This run uses the IHP SG13G2 PDK with a modified .lib file. The gates' delay, capacitance and power values were changed, so the results differ from those of the original IHP SG13G2. The other PDK files (.lef, .gds, wire RC) are unchanged.

$ cat config.mk
export PLATFORM = ihp-sg13g2
export DESIGN_NAME = fetch_unit_rv32i
export DESIGN_NICKNAME = d
export VERILOG_FILES = /design/src/rtl/fetch_unit_rv32i.sv
export SDC_FILE = /design/constraint.sdc
export NUM_CORES = 1
export LEC_CHECK = 0
export BUFFER_PORTS_ARGS = -buffer_cell sg13g2_buf_4
export CORE_UTILIZATION = 35
export DETAILED_ROUTE_END_ITERATION = 7
export LIB_FILES = /design/modified/sg13g2_stdcell_typ_1p20V_25C.lib
export PLACE_DENSITY = 0.69
export SYNTH_ARGS = -nofsm -noshare
export SYNTH_HDL_FRONTEND = slang
export SYNTH_SLANG_ARGS = --single-unit
$ cat constraint.sdc
create_clock -name clock -period 8.9 [get_ports clock]
set_input_delay 1.78 -clock clock [delete_from_list [all_inputs] [get_ports clock]]
set_output_delay 1.78 -clock clock [all_outputs]
set_load 0.01 [all_outputs]
$ cat src/rtl/fetch_unit_rv32i.sv
// rtl/fetch_unit_rv32i.sv - RV32I program counter and instruction-fetch sequencer
module fetch_unit_rv32i #(
    parameter logic [31:0] RESET_PC = 32'h0000_0000
) (
    input  logic        clock,
    input  logic        reset,
    input  logic [31:0] PCin,
    input  logic        fetch_stall,
    input  logic        imem_gnt,
    input  logic        imem_rvalid,
    input  logic [31:0] imem_rdata,
    output logic        imem_req,
    output logic [31:0] imem_addr,
    output logic [31:0] PC,
    output logic [31:0] PCnew,
    output logic [31:0] instr,
    output logic        instr_valid,
    output logic        misaligned,
    output logic [31:0] retired
);

    localparam logic [31:0] NOP = 32'h0000_0013;

    typedef enum logic [1:0] {
        S_FETCH = 2'd0,
        S_WAIT  = 2'd1,
        S_EXEC  = 2'd2,
        S_TRAP  = 2'd3
    } state_t;

    state_t      r_state;
    state_t      w_state_nxt;
    logic [31:0] r_pc;
    logic [31:0] w_pc_nxt;
    logic [31:0] r_instr;
    logic [31:0] w_instr_nxt;
    logic        r_misaligned;
    logic        w_misaligned_nxt;
    logic [31:0] r_retired;
    logic [31:0] w_retired_nxt;

    // State and architectural registers; reset abandons any in-flight fetch
    always_ff @(posedge clock or posedge reset) begin
        if (reset) begin
            r_state      <= S_FETCH;
            r_pc         <= RESET_PC;
            r_instr      <= NOP;
            r_misaligned <= 1'b0;
            r_retired    <= 32'd0;
        end else begin
            r_state      <= w_state_nxt;
            r_pc         <= w_pc_nxt;
            r_instr      <= w_instr_nxt;
            r_misaligned <= w_misaligned_nxt;
            r_retired    <= w_retired_nxt;
        end
    end

    // Next-state logic: fetch handshake, retire/commit, and misaligned trap
    always_comb begin
        w_state_nxt      = r_state;
        w_pc_nxt         = r_pc;
        w_instr_nxt      = r_instr;
        w_misaligned_nxt = r_misaligned;
        w_retired_nxt    = r_retired;
        case (r_state)
            S_FETCH: begin
                // rvalid here belongs to an abandoned transaction and is dropped
                if (imem_gnt) w_state_nxt = S_WAIT;
            end
            S_WAIT: begin
                if (imem_rvalid) begin
                    w_instr_nxt = imem_rdata;
                    w_state_nxt = S_EXEC;
                end
            end
            S_EXEC: begin
                if (!fetch_stall) begin
                    w_retired_nxt = r_retired + 32'd1;
                    if (PCin[1:0] == 2'b00) begin
                        w_pc_nxt    = PCin;
                        w_state_nxt = S_FETCH;
                    end else begin
                        w_misaligned_nxt = 1'b1;
                        w_state_nxt      = S_TRAP;
                    end
                end
            end
            default: begin
                // TRAP is terminal until reset
                w_state_nxt = S_TRAP;
            end
        endcase
    end

    // Outputs depend only on registered state, never on gnt/rvalid
    assign imem_req    = (r_state == S_FETCH);
    assign imem_addr   = r_pc;
    assign PC          = r_pc;
    assign PCnew       = r_pc + 32'd4;
    assign instr       = r_instr;
    assign instr_valid = (r_state == S_EXEC);
    assign misaligned  = r_misaligned;
    assign retired     = r_retired;

endmodule

$ cat ihp-sg13g2_excerpts/config.mk
# From ihp-sg13g2/config.mk (excerpt)
# The design's config.mk overrides what is set with ?=.
export DONT_USE_CELLS += \
sg13g2_lgcp_1 \
sg13g2_sighold \
sg13g2_slgcp_1 \
sg13g2_dfrbp_2
export IO_PLACER_V ?= Metal2
export IO_PLACER_H ?= Metal3
export CORE_MARGIN ?= 17.5
export PLACE_DENSITY ?= 0.65
export MIN_ROUTING_LAYER    ?= Metal2
export MAX_ROUTING_LAYER    ?= Metal5
$ cat ihp-sg13g2_excerpts/tech.lef
# From ihp-sg13g2/lef/sg13g2_tech.lef (excerpt)
LAYER Metal1
  TYPE ROUTING ;
  DIRECTION HORIZONTAL ;
  PITCH 0.42 ;
  WIDTH 0.16 ;
END Metal1
LAYER Metal2
  TYPE ROUTING ;
  DIRECTION VERTICAL ;
  PITCH 0.48 ;
  WIDTH 0.20 ;
END Metal2
LAYER Metal3
  TYPE ROUTING ;
  DIRECTION HORIZONTAL ;
  PITCH 0.42 ;
  WIDTH 0.20 ;
END Metal3
LAYER Metal4
  TYPE ROUTING ;
  DIRECTION VERTICAL ;
  PITCH 0.48 ;
  WIDTH 0.20 ;
END Metal4
LAYER Metal5
  TYPE ROUTING ;
  DIRECTION HORIZONTAL ;
  PITCH 0.42 ;
  WIDTH 0.20 ;
END Metal5
# From ihp-sg13g2/lef/sg13g2_stdcell.lef (excerpt)
SITE CoreSite
  CLASS CORE ;
  SIZE 0.48 BY 3.78 ;
END CoreSite
$ cat ihp-sg13g2_excerpts/setRC.tcl
# From ihp-sg13g2/setRC.tcl (excerpt)
# Resistance in kohm and capacitance in pF, per um of wire. Final timing uses extracted values instead.
set_layer_rc -layer Metal2 -resistance 2.53519E-03 -capacitance 1.69121E-04
set_layer_rc -layer Metal3 -resistance 1.54329E-03 -capacitance 1.82832E-04
set_layer_rc -layer Metal4 -resistance 6.31424E-04 -capacitance 1.66454E-04
set_layer_rc -layer Metal5 -resistance 6.84051E-04 -capacitance 8.57431E-05
set_wire_rc -signal -resistance 2.07259E-03 -capacitance 1.73072E-04
set_wire_rc -clock -resistance 2.48603E-03 -capacitance 1.44812E-04
$ cat ihp-sg13g2_excerpts/modified/cells.lib
/* modified .lib: these are not the original PDK's values */
/* An excerpt, not the whole library; the values are the modified ones that the flow read. It holds,
   for a selection of cell families, the type with the most total area after synthesis of run 1.
   Some cells of the worst setup path after layout of run 1 are included. Some of that path's arcs
   have their delay table, with only the index points near the path's slews and loads. Of an arc's
   conditions, only those that set its delay on the path are kept. Further tables are examples, with
   their first few index points only. Other cells, attributes and tables are omitted. */
/* /design/modified/sg13g2_stdcell_typ_1p20V_25C.lib (modified) */
library (sg13g2_stdcell_typ_1p20V_25C) {
  delay_model : table_lookup;
  capacitive_load_unit (1,pf);
  leakage_power_unit : "1pW";
  time_unit : "1ns";
  voltage_unit : "1V";
  input_threshold_pct_fall : 50;
  input_threshold_pct_rise : 50;
  nom_voltage : 1.2;
  output_threshold_pct_fall : 50;
  output_threshold_pct_rise : 50;
  slew_lower_threshold_pct_fall : 20;
  slew_lower_threshold_pct_rise : 20;
  slew_upper_threshold_pct_fall : 80;
  slew_upper_threshold_pct_rise : 80;
  power_lut_template (POWER_7x7ds1) {
    variable_1 : input_transition_time;
    variable_2 : total_output_net_capacitance;
  }
  lu_table_template (TIMING_DELAY_7x7ds1) {
    variable_1 : input_net_transition;
    variable_2 : total_output_net_capacitance;
  }
  power_lut_template (passive_POWER_7x1ds1) {
    variable_1 : input_transition_time;
  }
  cell (sg13g2_a21o_1) {
    area : 12.7008;
    cell_leakage_power : 96.5606;
    pin (X) {
      direction : "output";
      function : "((A1*A2)+B1)";
      timing () {
        related_pin : "A1";
        timing_sense : positive_unate;
        timing_type : combinational;
        cell_rise (TIMING_DELAY_7x7ds1) {
          index_1 ("0.0186, 0.0966");
          index_2 ("0.001, 0.0234, 0.039");
          values ( \
            "0.0904609, 0.169635, 0.21893", \
            "0.13064, 0.209954, 0.259225" \
          );
        }
      }
    }
    pin (A1) {
      direction : "input";
      capacitance : 0.00206536;
      rise_capacitance : 0.00205958;
      fall_capacitance : 0.00207114;
    }
    pin (A2) {
      direction : "input";
      capacitance : 0.00213358;
      rise_capacitance : 0.00216706;
      fall_capacitance : 0.00210009;
    }
    pin (B1) {
      direction : "input";
      capacitance : 0.00200004;
      rise_capacitance : 0.00204893;
      fall_capacitance : 0.00195116;
    }
  }
  cell (sg13g2_and3_1) {
    area : 12.7008;
    cell_leakage_power : 109.996;
    pin (X) {
      direction : "output";
      function : "(A*B*C)";
      timing () {
        related_pin : "A";
        timing_sense : positive_unate;
        timing_type : combinational;
        cell_rise (TIMING_DELAY_7x7ds1) {
          index_1 ("0.0186, 0.0966");
          index_2 ("0.001, 0.0234, 0.039");
          values ( \
            "0.0710213, 0.130751, 0.165482", \
            "0.096143, 0.156276, 0.191235" \
          );
        }
      }
    }
    pin (A) {
      direction : "input";
      capacitance : 0.00218072;
      rise_capacitance : 0.0021746;
      fall_capacitance : 0.00218683;
    }
    pin (B) {
      direction : "input";
      capacitance : 0.00216239;
      rise_capacitance : 0.00219862;
      fall_capacitance : 0.00212617;
    }
    pin (C) {
      direction : "input";
      capacitance : 0.00216933;
      rise_capacitance : 0.00221588;
      fall_capacitance : 0.00212278;
    }
  }
  cell (sg13g2_buf_1) {
    area : 7.2576;
    cell_leakage_power : 79.4282;
    pin (X) {
      direction : "output";
      function : "A";
      timing () {
        related_pin : "A";
        timing_sense : positive_unate;
        timing_type : combinational;
        cell_fall (TIMING_DELAY_7x7ds1) {
          index_1 ("0.0186, 0.0966, 0.174");
          index_2 ("0.0234, 0.039");
          values ( \
            "0.156442, 0.207022", \
            "0.206097, 0.256773", \
            "0.237023, 0.287857" \
          );
        }
      }
    }
    pin (A) {
      direction : "input";
      capacitance : 0.00162964;
      rise_capacitance : 0.00165077;
      fall_capacitance : 0.00160852;
    }
  }
  cell (sg13g2_dfrbpq_1) {
    area : 48.9888;
    cell_leakage_power : 536.042;
    pin (Q) {
      direction : "output";
      function : "IQ";
      timing () {
        related_pin : "CLK";
        timing_sense : non_unate;
        timing_type : rising_edge;
        cell_rise (TIMING_DELAY_7x7ds1) {
          index_1 ("0.0186, 0.0966, 0.174");
          index_2 ("0.0234, 0.039");
          values ( \
            "0.228203, 0.272818", \
            "0.267493, 0.312228", \
            "0.293807, 0.338531" \
          );
        }
      }
    }
    pin (CLK) {
      direction : "input";
      capacitance : 0.00229883;
      rise_capacitance : 0.00246456;
      fall_capacitance : 0.00210549;
      internal_power () {
        rise_power (passive_POWER_7x1ds1) {
          index_1 ("0.0186, 0.0966, 0.174");
          values ( \
            "0.0203261, 0.0196153, 0.0196639" \
          );
        }
      }
    }
    pin (D) {
      direction : "input";
      capacitance : 0.00117828;
      rise_capacitance : 0.00116991;
      fall_capacitance : 0.00118667;
    }
    pin (RESET_B) {
      direction : "input";
      capacitance : 0.00422193;
      rise_capacitance : 0.00423017;
      fall_capacitance : 0.00421506;
    }
    ff (IQ,IQN) {
      clear : "RESET_B'";
      clocked_on : "CLK";
      next_state : "D";
    }
  }
  cell (sg13g2_inv_1) {
    area : 5.4432;
    cell_leakage_power : 31.5016;
    pin (Y) {
      direction : "output";
      function : "!(A)";
      timing () {
        related_pin : "A";
        timing_sense : negative_unate;
        timing_type : combinational;
        cell_rise (TIMING_DELAY_7x7ds1) {
          index_1 ("0.0186, 0.0966");
          index_2 ("0.001, 0.0234");
          values ( \
            "0.0294075, 0.121403", \
            "0.0569618, 0.182152" \
          );
        }
      }
    }
    pin (A) {
      direction : "input";
      capacitance : 0.00209324;
      rise_capacitance : 0.00213102;
      fall_capacitance : 0.00205547;
    }
  }
  cell (sg13g2_mux2_1) {
    area : 18.144;
    cell_leakage_power : 251.266;
    pin (X) {
      direction : "output";
      function : "(!S*A0)+(S*A1)";
      timing () {
        related_pin : "A0";
        timing_sense : positive_unate;
        timing_type : combinational;
        cell_rise (TIMING_DELAY_7x7ds1) {
          index_1 ("0.0186, 0.0966");
          index_2 ("0.001, 0.0234");
          values ( \
            "0.0660981, 0.125182", \
            "0.0958103, 0.155173" \
          );
        }
      }
      internal_power () {
        related_pin : "S";
        rise_power (POWER_7x7ds1) {
          index_1 ("0.0186, 0.0966, 0.174");
          index_2 ("0.001, 0.0234");
          values ( \
            "0.0108014, 0.0112543", \
            "0.0106927, 0.0111226", \
            "0.0106555, 0.0110012" \
          );
        }
      }
    }
    pin (A0) {
      direction : "input";
      capacitance : 0.00194638;
      rise_capacitance : 0.00197611;
      fall_capacitance : 0.00191666;
    }
    pin (A1) {
      direction : "input";
      capacitance : 0.00201923;
      rise_capacitance : 0.00204883;
      fall_capacitance : 0.00198962;
    }
    pin (S) {
      direction : "input";
      capacitance : 0.00353522;
      rise_capacitance : 0.00356761;
      fall_capacitance : 0.00350282;
    }
  }
  cell (sg13g2_nand2_1) {
    area : 7.2576;
    cell_leakage_power : 73.121;
    pin (Y) {
      direction : "output";
      function : "!(A*B)";
    }
    pin (A) {
      direction : "input";
      capacitance : 0.00308795;
      rise_capacitance : 0.00313257;
      fall_capacitance : 0.00304332;
    }
    pin (B) {
      direction : "input";
      capacitance : 0.00318659;
      rise_capacitance : 0.00331275;
      fall_capacitance : 0.00306041;
    }
  }
  cell (sg13g2_nand4_1) {
    area : 10.8864;
    pin (Y) {
      direction : "output";
      function : "!(A*B*C*D)";
      timing () {
        related_pin : "D";
        timing_sense : negative_unate;
        timing_type : combinational;
        cell_fall (TIMING_DELAY_7x7ds1) {
          index_1 ("0.3294, 0.6408");
          index_2 ("0.001, 0.0234");
          values ( \
            "0.14639, 0.339854", \
            "0.180129, 0.405482" \
          );
        }
      }
    }
    pin (A) {
      direction : "input";
      capacitance : 0.003072;
      rise_capacitance : 0.00310564;
      fall_capacitance : 0.00303835;
    }
    pin (B) {
      direction : "input";
      capacitance : 0.00322106;
      rise_capacitance : 0.00332447;
      fall_capacitance : 0.00311765;
    }
    pin (C) {
      direction : "input";
      capacitance : 0.0032411;
      rise_capacitance : 0.00335811;
      fall_capacitance : 0.0031241;
    }
    pin (D) {
      direction : "input";
      capacitance : 0.00320929;
      rise_capacitance : 0.00333976;
      fall_capacitance : 0.00307884;
    }
  }
  cell (sg13g2_nor2_1) {
    area : 7.2576;
    cell_leakage_power : 71.3142;
    pin (Y) {
      direction : "output";
      function : "!(A+B)";
    }
    pin (A) {
      direction : "input";
      capacitance : 0.00218929;
      rise_capacitance : 0.00216877;
      fall_capacitance : 0.00220981;
    }
    pin (B) {
      direction : "input";
      capacitance : 0.00210172;
      rise_capacitance : 0.00215479;
      fall_capacitance : 0.00204864;
    }
  }
  cell (sg13g2_nor3_2) {
    area : 16.3296;
    pin (Y) {
      direction : "output";
      function : "!(A+B+C)";
      timing () {
        related_pin : "B";
        timing_sense : negative_unate;
        timing_type : combinational;
        cell_rise (TIMING_DELAY_7x7ds1) {
          index_1 ("0.174, 0.3294, 0.6408");
          index_2 ("0.001, 0.0468");
          values ( \
            "0.128718, 0.402597", \
            "0.151053, 0.464598", \
            "0.179134, 0.569254" \
          );
        }
      }
    }
    pin (A) {
      direction : "input";
      capacitance : 0.00414698;
      rise_capacitance : 0.00409962;
      fall_capacitance : 0.00419434;
    }
    pin (B) {
      direction : "input";
      capacitance : 0.0041413;
      rise_capacitance : 0.00414011;
      fall_capacitance : 0.00414248;
    }
    pin (C) {
      direction : "input";
      capacitance : 0.00401173;
      rise_capacitance : 0.00413507;
      fall_capacitance : 0.00388839;
    }
  }
  cell (sg13g2_o21ai_1) {
    area : 9.072;
    cell_leakage_power : 111.443;
    pin (Y) {
      direction : "output";
      function : "!((A1+A2)*B1)";
      timing () {
        related_pin : "A1";
        timing_sense : negative_unate;
        timing_type : combinational;
        cell_rise (TIMING_DELAY_7x7ds1) {
          index_1 ("0.0186, 0.0966, 0.174");
          index_2 ("0.001, 0.0234, 0.039");
          values ( \
            "0.0735256, 0.24599, 0.364082", \
            "0.104883, 0.281635, 0.400039", \
            "0.125272, 0.312142, 0.430979" \
          );
        }
      }
    }
    pin (A1) {
      direction : "input";
      capacitance : 0.0028321;
      rise_capacitance : 0.00290991;
      fall_capacitance : 0.00275429;
    }
    pin (A2) {
      direction : "input";
      capacitance : 0.0028061;
      rise_capacitance : 0.00296313;
      fall_capacitance : 0.00264907;
    }
    pin (B1) {
      direction : "input";
      capacitance : 0.00269609;
      rise_capacitance : 0.00277168;
      fall_capacitance : 0.0026205;
    }
  }
  cell (sg13g2_or2_1) {
    area : 9.072;
    cell_leakage_power : 83.8734;
    pin (X) {
      direction : "output";
      function : "(A+B)";
      timing () {
        related_pin : "A";
        timing_sense : positive_unate;
        timing_type : combinational;
        cell_rise (TIMING_DELAY_7x7ds1) {
          index_1 ("0.0186, 0.0966, 0.174");
          index_2 ("0.001, 0.0234");
          values ( \
            "0.0496027, 0.10766", \
            "0.0823068, 0.140825", \
            "0.103397, 0.16268" \
          );
        }
      }
    }
    pin (A) {
      direction : "input";
      capacitance : 0.00259219;
      rise_capacitance : 0.00258227;
      fall_capacitance : 0.0026021;
    }
    pin (B) {
      direction : "input";
      capacitance : 0.00241198;
      rise_capacitance : 0.00246641;
      fall_capacitance : 0.00235753;
    }
  }
  cell (sg13g2_xnor2_1) {
    area : 14.5152;
    cell_leakage_power : 114.913;
    pin (Y) {
      direction : "output";
      function : "!(A^B)";
      internal_power () {
        related_pin : "B";
        rise_power (POWER_7x7ds1) {
          index_1 ("0.0186, 0.0966");
          index_2 ("0.001, 0.0234, 0.039");
          values ( \
            "0.0124093, 0.0123577, 0.0120762", \
            "0.0118833, 0.0121292, 0.0120694" \
          );
        }
      }
    }
    pin (A) {
      direction : "input";
      capacitance : 0.00449743;
      rise_capacitance : 0.00452398;
      fall_capacitance : 0.00447088;
    }
    pin (B) {
      direction : "input";
      capacitance : 0.00407065;
      rise_capacitance : 0.00408769;
      fall_capacitance : 0.00405361;
    }
  }
  cell (sg13g2_xor2_1) {
    area : 14.5152;
    pin (X) {
      direction : "output";
      function : "(A^B)";
      timing () {
        related_pin : "B";
        timing_sense : positive_unate;
        timing_type : combinational;
        when : "!A";
        cell_rise (TIMING_DELAY_7x7ds1) {
          index_1 ("0.174, 0.3294");
          index_2 ("0.001, 0.0234, 0.039");
          values ( \
            "0.115996, 0.234966, 0.316513", \
            "0.144603, 0.263865, 0.345606" \
          );
        }
      }
    }
    pin (A) {
      direction : "input";
      capacitance : 0.00459622;
      rise_capacitance : 0.00465092;
      fall_capacitance : 0.0045415;
    }
    pin (B) {
      direction : "input";
      capacitance : 0.00410849;
      rise_capacitance : 0.00417342;
      fall_capacitance : 0.00404356;
    }
  }
}
(results with the modified .lib)
**Word level (Yosys, flattened, before mapping)**

Index checks and enable logic that the tools add are counted.
W data, S select, Z words.

- Word-level logic and storage cells: 26
- Bits in writable memories: 0
- Memories: 0
- Output and inout port bits: 163
- Latch bits: 0
- Bits in read-only memories: 0
- Bits of input ports: 69
- Register bits after elaboration: 99

- Divide/modulo/power cells: 0
- Muxes and demuxes: 5
- Reduce and logical (&&, ||, !) cells: 7
- Shift-type cells: 0
- Multipliers: 0
- Equality and inequality tests: 5
- Bitwise logic cells: 2
- Add/subtract/negate cells: 2
- Order comparisons: 0

Operator list:

| cell | count |
|---|---|
| $add A32 B1 Y32 const B | 1 |
| $add A32 B3 Y32 const B | 1 |
| $reduce_and A3 Y1 | 3 |
| $mux W2 | 4 |
| $ne A2 B2 Y1 const B | 3 |
| $pmux W2 S3 | 1 |
| $logic_not A2 Y1 | 2 |
| $reduce_and A2 Y1 | 2 |
| $eq A2 B1 Y1 const B | 1 |
| $eq A2 B2 Y1 const B | 1 |
| $not A1 Y1 | 2 |

**Depth between registers and ports, before layout**

Gate-level depths: netlist of run 1.

- Word-level depth: 4
- Mapped depth: 7

**Worst setup path before layout of run 1**

No wires, ideal clock.

- Path type: reg2out
- From: register r_pc[3], in the netlist PC[3]
- To: output port PCnew[30]
- Data required time: 7.120 ns
- Setup slack: 5.788 ns
- Path buffers: 1
- Cell stages (with the launch flop): 7
- Data arrival time: 1.332 ns
- Path through: dfrbpq_1 -> nand4_1 -> nor3_2 -> nand4_1 -> buf_2 -> nor4_1 -> xor2_1

- Cells in the longest elaborated chain, start to end: 1

RTL lines:

| item | RTL line | RTL |
|---|---|---|
| start: declaration | 33 | `logic [31:0] r_pc;` |
| start signal: assignment | 52 | `r_pc <= w_pc_nxt;` |
| $add A32 B3 Y32 | 100 | `assign PCnew = r_pc + 32'd4;` |
| end: declaration | 15 | `output logic [31:0] PCnew,` |

No other way between the ends.

**Worst setup path after layout of run 1**

- From: register r_pc[3], in the netlist PC[3]
- To: output port PCnew[31]

Same word-level chain as after synthesis.

**Cells and area after synthesis of run 1, for the excerpt's cell types**

Cells by type:

| cell | count | total area (sq um) |
|---|---|---|
| dfrbpq_1 | 99 | 4849.9 |
| mux2_1 | 52 | 943.5 |
| xnor2_1 | 38 | 551.6 |
| buf_1 | 47 | 341.1 |
| xor2_1 | 23 | 333.8 |
| nand2_1 | 31 | 225.0 |
| nand4_1 | 14 | 152.4 |
| nor2_1 | 15 | 108.9 |
| o21ai_1 | 12 | 108.9 |
| and3_1 | 7 | 88.9 |
| inv_1 | 16 | 87.1 |
| nor3_2 | 1 | 16.3 |
| a21o_1 | 1 | 12.7 |
| or2_1 | 1 | 9.1 |
| types not in the excerpt (11) | 46 | 462.6 |
| total | 403 | 8291.8 |

**Slew, load and delay along the final worst setup path of run 1**

With extracted wires. A load is pins plus wire; the timer also models wire resistance, so a delay can differ from the table's value at that load.

- Path type: reg2out
- Launch clock arrival: 0.3914 ns

Arc by arc:

| cell | timing arc | transitions | wire delay to the input (ns) | input transition (ns) | fanout | output load (pF) | arc delay (ns) |
|---|---|---|---|---|---|---|---|
| dfrbpq_1 | CLK to Q | rise to rise | 0.0000 | 0.0423 | 7 | 0.0323 | 0.2656 |
| nand4_1 | B to Y | rise to fall | 0.0001 | 0.1406 | 4 | 0.0198 | 0.2571 |
| nor3_2 | B to Y | fall to rise | 0.0004 | 0.2404 | 8 | 0.0394 | 0.3815 |
| nand4_1 | D to Y | rise to fall | 0.0006 | 0.3583 | 2 | 0.0068 | 0.2001 |
| buf_1 | A to X | fall to fall | 0.0001 | 0.1234 | 8 | 0.0295 | 0.2365 |
| nor4_1 | D to Y | fall to rise | 0.0005 | 0.1419 | 1 | 0.0059 | 0.2072 |
| xor2_1 | B to X | rise to rise | 0.0001 | 0.2151 | 1 | 0.0057 | 0.1484 |
| buf_4 | A to X | rise to rise | 0.0001 | 0.0749 | 1 | 0.0160 | 0.1642 |

- Data arrival time: 2.2542 ns
- Data required time: 7.1200 ns
- Setup slack: 4.8658 ns

(results with the modified .lib)
==> impl_summary.log, run 1 <==
INFO  metric ys_seq_elements = 99
INFO  metric power.ir.vdd_worst = 2370 uV
INFO  metric grt_antenna_before_repair = 0
INFO  metric die_area = around 36000 sq um
INFO  metric postLayoutSetupSlackWorst = 4.87 ns
INFO  metric half_perimeter_wire_length_of_the_detailed_placement_result = around 16000 um
INFO  metric cts_tree = done
INFO  metric insertedDiodeCount = 0
INFO  metric skew = roughly 0.0026 ns
INFO  metric layoutNonFillerInstCount = between 600 and 700
INFO  metric p_total = 2.19 mW
INFO  metric ioPinCount = around 230
INFO  metric placementRows = 40
INFO  metric crit_path_max_fanout = 8
INFO  metric cellLeakagePower = about 450 nW
INFO  metric drt-total-wl = 19300 um
INFO  metric netlist.area_leader.share = about 58%
INFO  metric clkSinkCount = 99
INFO  metric max_fanout_violation_count = 1
INFO  metric route.antenna.remaining_nets = 0
INFO  metric finalHoldViolations = 0
INFO  metric cts.repair_timing.setup_buffer_count = 0
INFO  metric final.period_utilization = a little under half
INFO  metric io_buffer_count = roughly 230
INFO  metric dr.first_iter.drc_count = approximately 140
INFO  metric timing.fmax = approximately 250 MHz
INFO  metric timing.hold.ws = 0.275 ns
INFO  metric drt_pre_antenna_iters = 4
INFO  metric area_growth_syn_to_layout = 50.0%
INFO  metric finalSetupTns = 0 ns
INFO  metric mean_instance_size_in_the_synthesized_netlist = around 20 sq um
INFO  metric final-max-slew-violation-count = 0
INFO  metric grt_pass1_vias = roughly 3800
INFO  metric grt-ovfl-total = 0
INFO  metric final.min_clock_period = slightly above 4 ns
INFO  metric critical_path.reg2reg.startpoint = retired[0]$_DFFE_PP0P_
INFO  metric power_density = ~180 nW/um^2
INFO  metric placed_cells_incl_taps = approximately 610
INFO  metric postSynthNetCount = 472
INFO  metric cp.arrival = about 2.3 ns
INFO  metric mostFrequentLayoutCell = buf_4
INFO  metric numCtsBuffers = 17
INFO  metric rr_worst_depth = 5
INFO  metric timing.critical_path.from = PC[3]$_DFFE_PP0P_
INFO  metric design.final.nets = between 700 and 800
INFO  metric setup_repair_after_global_routing_missed_its_margin = no
INFO  metric worst_reg_to_reg_setup_slack = 7.12 ns
INFO  metric maximum_number_of_pins_on_one_net_before_global_route_repair = 17
INFO  metric vias_per_cell = 5.37
INFO  metric worst-slew-pin-transition = between 0.6 and 0.7 ns
INFO  metric setup.worst_path.end = PCnew[31]
INFO  metric type_of_the_tightest_min_delay_check = reg2reg
INFO  metric max-clock-path-buffers = 2
INFO  metric gpl.final_weighted_congestion = around 0.58
INFO  metric synth.top_cells.by_area = dfrbpq_1 58%, mux2_1 11%, xnor2_1 6.7%
INFO  metric post_drt_wl_per_cell = approximately 30 um
INFO  metric timing.max_cap.violations = 0
INFO  metric clockRootBuffer = buf_8
INFO  metric die_w = between 150 and 200 um
INFO  metric initial_utilization = 35.7%
INFO  metric grt_pass1_wl = just under 30000 um
INFO  metric clock_tree.htree_level_count = 4
INFO  metric die_y = 189 um
INFO  metric startpoint_type = flop
INFO  metric drcViolationCount = 0
INFO  metric syn_inst = just over 400
INFO  metric detailroute.via_count = approximately 3500
INFO  metric cts_hold_repair.buffers = 0
INFO  metric post_cts_resized = 0
INFO  metric post_route_cells_drive_above_1_share = 41.0%
INFO  metric core = roughly 23000 sq um
INFO  metric netlist-cell-type-count = 25
INFO  metric synth_top_area_cell = dfrbpq_1
INFO  metric netlist_area = between 8000 and 9000 sq um
INFO  metric worstSetupEndpointType = primary output
INFO  metric yosys_warnings = 1
INFO  metric grt_overall_usage = 7.26%
INFO  metric worstPathRequired = ~7.1 ns
INFO  metric outcome = finished, violations left
INFO  metric timing.max_slew.rel_slack = between 70% and 80%
INFO  metric preCtsSetupSlack = 5.27 ns
INFO  metric clock_latency = 0.39 ns
INFO  metric portion_of_the_post_synthesis_area_used_by_sequential_elements = between 50% and 60%
INFO  metric worst_r2r_endpoint = retired[22]$_DFFE_PP0P_
INFO  metric worst_setup_hold_path_clk_slew = ~0.04 ns
INFO  metric setup_viol_count_final = 0
INFO  metric n_taps = 0
INFO  metric final_cell_mix = 244 x buf_4, 99 x dfrbpq_1, 52 x mux2_1, 38 x xnor2_1, 31 x nand2_1
INFO  metric violations = max-fanout violations
INFO  metric criticalPathCategory = reg2out
==> worst min-delay path by stage <==
stage	start	endpoint	slack, ns	depth (start not counted)
global route	retired[15]$_DFFE_PP0P_	retired[15]$_DFFE_PP0P_	0.30	1
detailed placement	retired[31]$_DFFE_PP0P_	retired[31]$_DFFE_PP0P_	0.27	1
CTS	retired[31]$_DFFE_PP0P_	retired[31]$_DFFE_PP0P_	0.28	1
floorplan	instr[0]$_DFFE_PP1P_	instr[0]$_DFFE_PP1P_	0.27	2
finish	retired[31]$_DFFE_PP0P_	retired[31]$_DFFE_PP0P_	0.27	1
global placement	retired[31]$_DFFE_PP0P_	retired[31]$_DFFE_PP0P_	0.27	1
==> area by class of cell <==
cell class                      instances  area [sq um]
Fill cell                            1234         10800
Timing Repair Buffer                  259          3560
Clock buffer                           30           938
Multi-Input combinational cell        240          3000
Sequential cell                        99          4850
Inverter                               16          87.1
==> critical path, stage by stage, from the launching register on <==
cell and delay, ns:
dfrbpq_1 0.27, nand4_1 0.26, nor3_2 0.38, nand4_1 0.20, buf_1 0.24, nor4_1 0.21, xor2_1 0.15, buf_4 0.16
==> registers in the layout, summed over array words and instances (netlist names) <==
signal      count
instr          32
misaligned      1
r_state         2
retired        32
PC             32
==> metal layers <==
layer	up-vias	share of wire, %	routed length [um]	track usage, %
Metal1	1881	-	-	-
Metal2	1561	54	10500	17.9
Metal3	17	45	8770	11.8
Metal4	0	0.33	64	0.0125
Metal5	-	0	0	0
==> per-stage QoR <==
stage                     instance area (sq um)  util (%)
final                                     12400      53.5
after global routing                      12400      53.5
after CTS                                 12400      53.5
after detailed placement                  11500      49.5
after global placement                    11500      49.5
after floorplan                            8290         -
==> cell families (layout without fill, tap and decap cells) <==
| kind of cell | after synthesis | after routing | synth area share, % |
|---|---|---|---|
| buffers and inverters | 64 | 305 | 5.27 |
| muxes | 52 | 52 | 11.4 |
| and+or+nand+nor | 113 | 113 | 12.6 |
| DFF | 99 | 99 | 58.5 |
| xor gates and xnor gates | 61 | 61 | 10.7 |
| AOI/OAI and AO/OA | 14 | 14 | 1.60 |
==> cell usage after synthesis <==
| cell type | instances |
|---|---|
| nor3_2 | 1 |
| buf_1 | 47 |
| nand2_1 | 31 |
| o21ai_1 | 12 |
| nor2_1 | 15 |
| nor2b_1 | 2 |
| nor3_1 | 10 |
| nor4_2 | 1 |
| dfrbpq_1 | 99 |
| xor2_1 | 23 |
| or2_1 | 1 |
| nand2b_1 | 1 |
| and4_1 | 3 |
| nand2b_2 | 1 |
| a22oi_1 | 1 |
| nand4_1 | 14 |
| mux2_1 | 52 |
| xnor2_1 | 38 |
| and2_1 | 3 |
| buf_2 | 1 |
| and3_1 | 7 |
| a21o_1 | 1 |
| nand3_1 | 18 |
| inv_1 | 16 |
| nor4_1 | 5 |
==> report_power, final <==
| part | total, mW | switching, mW | internal (mW) |
|---|---|---|---|
| Combinational | 0.325 | 0.0953 | 0.230 |
| Clock | 0.537 | 0.109 | 0.428 |
| Sequential | 1.32 | 0.0417 | 1.28 |
No activity file was read; power rests on OpenSTA's default activity.
==> inputs of run 2 (changes only) <==
--- a/config.mk
+++ b/config.mk
@@ -9,7 +9,7 @@
 export CORE_UTILIZATION = 35
 export DETAILED_ROUTE_END_ITERATION = 7
 export LIB_FILES = /design/modified/sg13g2_stdcell_typ_1p20V_25C.lib
-export PLACE_DENSITY = 0.69
+export PLACE_DENSITY = 0.72
 export SYNTH_ARGS = -nofsm -noshare
 export SYNTH_HDL_FRONTEND = slang
 export SYNTH_SLANG_ARGS = --single-unit
==> constraint.sdc (replaced) <==
create_clock -name clock -period 3.55 [get_ports clock]
set_input_delay 0.71 -clock clock [delete_from_list [all_inputs] [get_ports clock]]
set_output_delay 0.71 -clock clock [all_outputs]
set_load 0.01 [all_outputs]
(results with the modified .lib)
==> run 2 against run 1 <==
  * The flow still finishes with violations (max-fanout violations)
  * Register-to-register slack got worse by 5.3 ns
  * Sequential share of layout area decreased by 0.051 points
  * Cell count increased by 0.31%
  * Clock power increased to 2.5 times the previous value
  * Sequential power increased to 2.5 times the previous value
  * Critical path depth unchanged
==> impl_summary.log, run 2 (synthesis gave the netlist of run 1 again) <==
INFO  metric multi_input_comb_area = 3000 sq um (unchanged)
INFO  metric worst_setup_hold_path_clk_slew = 0.04 ns (about the same)
INFO  metric drcViolationCount = 0 (unchanged)
INFO  metric grt_antenna_before_repair = 0 (unchanged)
INFO  metric setup_repair_after_global_routing_missed_its_margin = no
INFO  metric startpoint_type = flop
INFO  metric clock_tree.htree_level_count = 4 (unchanged)
INFO  metric seq_area = 4850 sq um (unchanged)
INFO  metric final_core_util = 53.6% (+0.070 points)
INFO  metric design.final.nets = 704 (+0.28%)
INFO  metric post_drt_wl_per_cell = 30.7 um (+2.3%)
INFO  metric route.antenna.remaining_nets = 0 (unchanged)
INFO  metric post_route_cells_drive_above_1_share = 41.0% (about the same)
INFO  metric ioPinCount = 232 (unchanged)
INFO  metric maximum_number_of_pins_on_one_net_before_global_route_repair = 17 (unchanged)
INFO  metric core = 23200 sq um (unchanged)
INFO  metric clkSinkCount = 99 (unchanged)
INFO  metric worst-slew-pin-transition = 0.570 ns (-0.108 ns)
INFO  metric placementRows = 40 (unchanged)
INFO  metric finalHoldViolations = 0 (unchanged)
INFO  metric dr.first_iter.drc_count = 136 (+0.74%)
INFO  metric finalSetupTns = 0 ns (unchanged)
INFO  metric cts_hold_repair.buffers = 0 (unchanged)
INFO  metric worstSetupEndpointType = primary output
INFO  metric clockRootBuffer = buf_8
INFO  metric grt_overall_usage = 7.60% (+0.34 points)
INFO  metric die_w = 189 um (unchanged)
INFO  metric timing.fmax = ~340 MHz
INFO  metric grt-ovfl-total = 0 (unchanged)
INFO  metric worstPathRequired = 2.84 ns (-4.28 ns)
INFO  metric insertedDiodeCount = 0 (unchanged)
INFO  metric n_taps = 0 (unchanged)
INFO  metric mostFrequentLayoutCell = buf_4
INFO  metric vias_per_cell = 5.45 (+1.4%)
INFO  metric timing.max_slew.rel_slack = 77.3% (+4.3 points)
INFO  metric power_density = 441 nW/um^2 (+150%)
INFO  metric numCtsBuffers = 17 (unchanged)
INFO  metric criticalPathCategory = reg2out
INFO  metric grt_pass1_wl = 30100 um (+4.2%)
INFO  metric power.ir.vdd_worst = 3000 uV (+27%)
INFO  metric type_of_the_tightest_min_delay_check = reg2reg
INFO  metric skew = 0.00353 ns (+0.000889 ns)
INFO  metric drt_pre_antenna_iters = 4 (unchanged)
INFO  metric p_total = 5.49 mW (+150%)
INFO  metric cts_tree = done
INFO  metric crit_path_max_fanout = 8 (unchanged)
INFO  metric outcome = finished, violations left
INFO  metric detailroute.via_count = 3518 (+1.7%)
INFO  metric nFillCells = 1247 (+1.1%)
INFO  metric cts.repair_timing.setup_buffer_count = 0 (unchanged)
INFO  metric grt_pass1_vias = 3892 (+3.0%)
INFO  metric cp.arrival = 2.22 ns (-0.03 ns)
INFO  metric max_fanout_violation_count = 1 (unchanged)
INFO  metric initial_utilization = 35.7% (unchanged)
INFO  metric drt-total-wl = 19800 um (+2.6%)
INFO  metric area_growth_syn_to_layout = 50.2%
INFO  metric post_cts_resized = 0 (unchanged)
INFO  metric half_perimeter_wire_length_of_the_detailed_placement_result = 16600 um (+2.4%)
INFO  metric max-clock-path-buffers = 2 (unchanged)
INFO  metric setup_viol_count_final = 0 (unchanged)
INFO  metric die_area = 35700 sq um (unchanged)
INFO  metric final_cell_mix = 244 x buf_4, 99 x dfrbpq_1, 52 x mux2_1, 38 x xnor2_1, 31 x nand2_1
INFO  metric gpl.final_weighted_congestion = 0.580 (-0.89%)
INFO  metric timing.max_cap.violations = 0 (unchanged)
INFO  metric violations = max-fanout violations
INFO  metric die_y = 189 um (unchanged)
INFO  metric io_buffer_count = 231 (unchanged)
INFO  metric final-max-slew-violation-count = 0 (unchanged)
INFO  metric final.min_clock_period = 2.93 ns
INFO  metric clock_latency = 0.39 ns (about the same)
INFO  metric cellLeakagePower = 451 nW (-0.29%)
INFO  metric final.period_utilization = 82.5%
[run 2: metal layers]
metal	wire length (um)	global-route usage [%]
Metal5	0	0
Metal4	102	0.0625
Metal3	9140	12.1
Metal2	10600	19.0
[run 2: worst max-delay path, cell delays in order (launching register included)]
cell	delay (ns)
dfrbpq_1	0.25
nand4_1	0.24
nor3_2	0.38
nand4_1	0.18
buf_1	0.26
nor4_1	0.20
xor2_1	0.14
buf_4	0.16
[run 2: path summary, 6_finish.rpt]
check | startpoint | to | slack [ns] | cells past startpoint
hold / removal | retired[31]$_DFFE_PP0P_ | retired[31]$_DFFE_PP0P_ | 0.27 | 1
max in group asynchronous | reset | instr[19]$_DFFE_PP0P_ | 1.85 | 5
min in group asynchronous | reset | retired[6]$_DFFE_PP0P_ | 0.89 | 3
setup / recovery | PC[3]$_DFFE_PP0P_ | PCnew[30] | 0.62 | 7
hold reg to reg | retired[31]$_DFFE_PP0P_ | retired[31]$_DFFE_PP0P_ | 0.27 | 1
setup reg to reg | r_state[0]$_DFFE_PP0P_ | PC[28]$_DFFE_PP0P_ | 1.83 | 5
[run 2: final cells by class]
type | instances | area share [%]
Clock buffer | 30 | 7.53
Timing Repair Buffer | 261 | 28.7
Multi-Input combinational cell | 240 | 24.1
Inverter | 16 | 0.699
Sequential cell | 99 | 38.9
[run 2: power breakdown]
part,total (mW),switching [mW],internal [mW]
sequential,3.32,0.105,3.21
clock,1.35,0.280,1.07
combinational,0.818,0.241,0.577
total,5.49,0.626,4.87
[run 2: stage by stage]
step	setup slack (ns)	cells	area [sq um]	hold slack [ns]
3_5_place_dp	1.03	616	11500	0.263
2_1_floorplan	0.597	403	8290	0.265
4_1_cts	0.586	646	12500	0.279
5_1_grt	0.314	646	12500	0.301
6_report	0.620	646	12500	0.274
3_3_place_gp	1.08	616	11500	0.261
==> inputs of run 3 (changes only) <==
==> constraint.sdc (replaced) <==
create_clock -name clock -period 2.68 [get_ports clock]
set_input_delay 0.536 -clock clock [delete_from_list [all_inputs] [get_ports clock]]
set_output_delay 0.536 -clock clock [all_outputs]
set_load 0.01 [all_outputs]
(results with the modified .lib)
==> run 3 against run 2 <==
  * The run still ends with max-fanout violations unresolved
  * Utilization grew 0.21 points
  * Critical endpoint is now PCnew[28]
  * Cell area is 0.39% higher
  * Non-clock buffer count is 5 higher
  * Count of clock-buffer cells in the layout stayed put
  * Sequential cell count unchanged
  * Largest power group unchanged
  * Clock skew is 0.011 ns higher
  * Global-route usage is 0.074 points higher
==> impl_summary.log, run 3 (synthesis gave the netlist of run 1 again) <==
INFO  metric mostFrequentLayoutCell = buf_4
INFO  metric area_growth_syn_to_layout = 50.8%
INFO  metric timing.critical_path.from = PC[2]$_DFFE_PP0P_
INFO  metric final.min_clock_period = ~2.5 ns
INFO  metric nFillCells = 1233 (-1.1%)
INFO  metric clock_tree.htree_level_count = 4 (unchanged)
INFO  metric worstSetupEndpointType = primary output
INFO  metric gpl.final_weighted_congestion = 0.584 (+0.66%)
INFO  metric grt_antenna_before_repair = 0 (unchanged)
INFO  metric type_of_the_tightest_min_delay_check = reg2reg
INFO  metric ioPinCount = 232 (unchanged)
INFO  metric crit_path_max_fanout = 7 (-1)
INFO  metric finish.instance_area = 12500 sq um (+0.39%)
INFO  metric worstPathRequired = 2.14 ns (-0.70 ns)
INFO  metric placed_cells_incl_taps = 615 (-0.16%)
INFO  metric die_area = 35700 sq um (unchanged)
INFO  metric clock_latency = 0.40 ns (about the same)
INFO  metric drt-total-wl = 20200 um (+2.2%)
INFO  metric cellLeakagePower = 452 nW (about the same)
INFO  metric dr.first_iter.drc_count = 167 (+23%)
INFO  metric metal3WireLength = 9100 um (-0.41%)
INFO  metric half_perimeter_wire_length_of_the_detailed_placement_result = 16800 um (+1.6%)
INFO  metric grt_overall_usage = 7.67% (+0.074 points)
INFO  metric violations = max-fanout violations
INFO  metric initial_utilization = 35.7% (unchanged)
INFO  metric grt-ovfl-total = 0 (unchanged)
INFO  metric layoutNonFillerInstCount = 651 (+0.77%)
INFO  metric final_cell_mix = 244 x buf_4, 99 x dfrbpq_1, 52 x mux2_1, 38 x xnor2_1, 31 x nand2_1
INFO  metric insertedDiodeCount = 0 (unchanged)
INFO  metric drt_pre_antenna_iters = 4 (unchanged)
INFO  metric holdCritStartpoint = retired[31]$_DFFE_PP0P_
INFO  metric p_total = 7.28 mW (+33%)
INFO  metric final.period_utilization = between 90 and 100%
INFO  metric finalHoldViolations = 0 (unchanged)
INFO  metric numCtsBuffers = 17 (unchanged)
INFO  metric route.antenna.remaining_nets = 0 (unchanged)
INFO  metric die_y = 189 um (unchanged)
INFO  metric cts_hold_repair.buffers = 0 (unchanged)
INFO  metric post_route_cells_drive_above_1_share = 41.8% (+0.76 points)
INFO  metric setup_repair_after_global_routing_missed_its_margin = no
INFO  metric timing.max_slew.rel_slack = 75.4% (-1.8 points)
INFO  metric maximum_number_of_pins_on_one_net_before_global_route_repair = 17 (unchanged)
INFO  metric post_cts_resized = 0 (unchanged)
INFO  metric clkSinkCount = 99 (unchanged)
INFO  metric grt_pass1_vias = 3865 (-0.69%)
INFO  metric timing.fmax = between 400 and 500 MHz
INFO  metric final-max-slew-violation-count = 0 (unchanged)
INFO  metric timing.max_cap.violations = 0 (unchanged)
INFO  metric metal2Wirelength = 11100 um (+4.9%)
INFO  metric finalSetupTns = 0 ns (unchanged)
INFO  metric max_fanout_violation_count = 1 (unchanged)
INFO  metric placementRows = 40 (unchanged)
INFO  metric power.ir.vdd_worst = 4830 uV (+61%)
INFO  metric clockRootBuffer = buf_8
INFO  metric power_density = 582 nW/um^2 (+32%)
INFO  metric cts_tree = done
INFO  metric design.final.nets = 709 (+0.71%)
INFO  metric worst-slew-pin-transition = 0.616 ns (+0.0462 ns)
INFO  metric criticalPathCategory = reg2out
INFO  metric max-clock-path-buffers = 2 (unchanged)
INFO  metric io_buffer_count = 231 (unchanged)
INFO  metric final_core_util = 53.8% (+0.21 points)
INFO  metric vias_per_cell = 5.47 (+0.36%)
INFO  metric setup_viol_count_final = 0 (unchanged)
INFO  metric detailroute.wirelength.metal4 = 47 um (-54%)
INFO  metric skew = 0.0144 ns (+0.0109 ns)
INFO  metric drcViolationCount = 0 (unchanged)
INFO  metric outcome = finished, violations left
INFO  metric worst_setup_hold_path_clk_slew = 0.04 ns (about the same)
INFO  metric grt_pass1_wl = 30600 um (+1.6%)
INFO  metric cp.arrival = 1.93 ns (-0.29 ns)
INFO  metric startpoint_type = flop
INFO  metric core = 23200 sq um (unchanged)
INFO  metric n_taps = 0 (unchanged)
INFO  metric post_drt_wl_per_cell = 31.1 um (+1.4%)
INFO  metric dpl_cell_area = 11500 sq um (about the same)
INFO  metric critical_path.reg2reg.startpoint = retired[0]$_DFFE_PP0P_
INFO  metric detailroute.via_count = 3558 (+1.1%)
INFO  metric die_w = 189 um (unchanged)
-- run 3: final timing paths --
check,end,slack (ns),cells past startpoint
max,PCnew[28],0.22,7
min,retired[31]$_DFFE_PP0P_,0.28,1
max reg2reg,retired[22]$_DFFE_PP0P_,0.93,5
min reg2reg,retired[31]$_DFFE_PP0P_,0.28,1
max in group asynchronous,PC[11]$_DFFE_PP0P_,1.50,4
min in group asynchronous,instr[30]$_DFFE_PP0P_,0.44,2
-- run 3: repair_timing --
| action | 4_1_cts | 5_1_grt |
|---|---|---|
| cloned | 0 | 0 |
| pin swaps | 1 | 1 |
| setup endpoints to repair | 1 | 7 |
| setup buffers | 2 | 4 |
-- run 3: power by group --
part           internal [mW]  switching [mW]
registers               4.26           0.139
logic                  0.764           0.326
clock network           1.42           0.371
total                   6.45           0.835
-- run 3: layer usage --
metal / global-route usage (%) / share of wire, %
Metal2: 19.1 / 55
Metal3: 12.3 / 45
Metal4: 0 / 0.23
Metal5: 0 / 0
-- run 3: layout make-up --
cell class / instances / area, sq um / share of cell area [%]
clock buffer: 30 / 938 / 7.50
sequential: 99 / 4850 / 38.8
timing repair buffer: 266 / 3620 / 29.0
multi-input combinational: 240 / 3000 / 24.0
inverter: 16 / 88.9 / 0.711
-- run 3: critical path, stage by stage (launching register included) --
cell	delay, ns
dfrbpq_1	0.26
nand4_1	0.19
nor3_2	0.19
nand4_1	0.20
buf_2	0.22
nor3_1	0.15
xor2_1	0.15
buf_4	0.18
-- run 3: per-stage QoR --
stage	setup slack [ns]	hold slack, ns
floorplan	0.812	0.265
global placement	0.469	0.262
detailed placement	0.406	0.273
CTS	0.132	0.286
global route	0.00330	0.255
finish	0.215	0.282
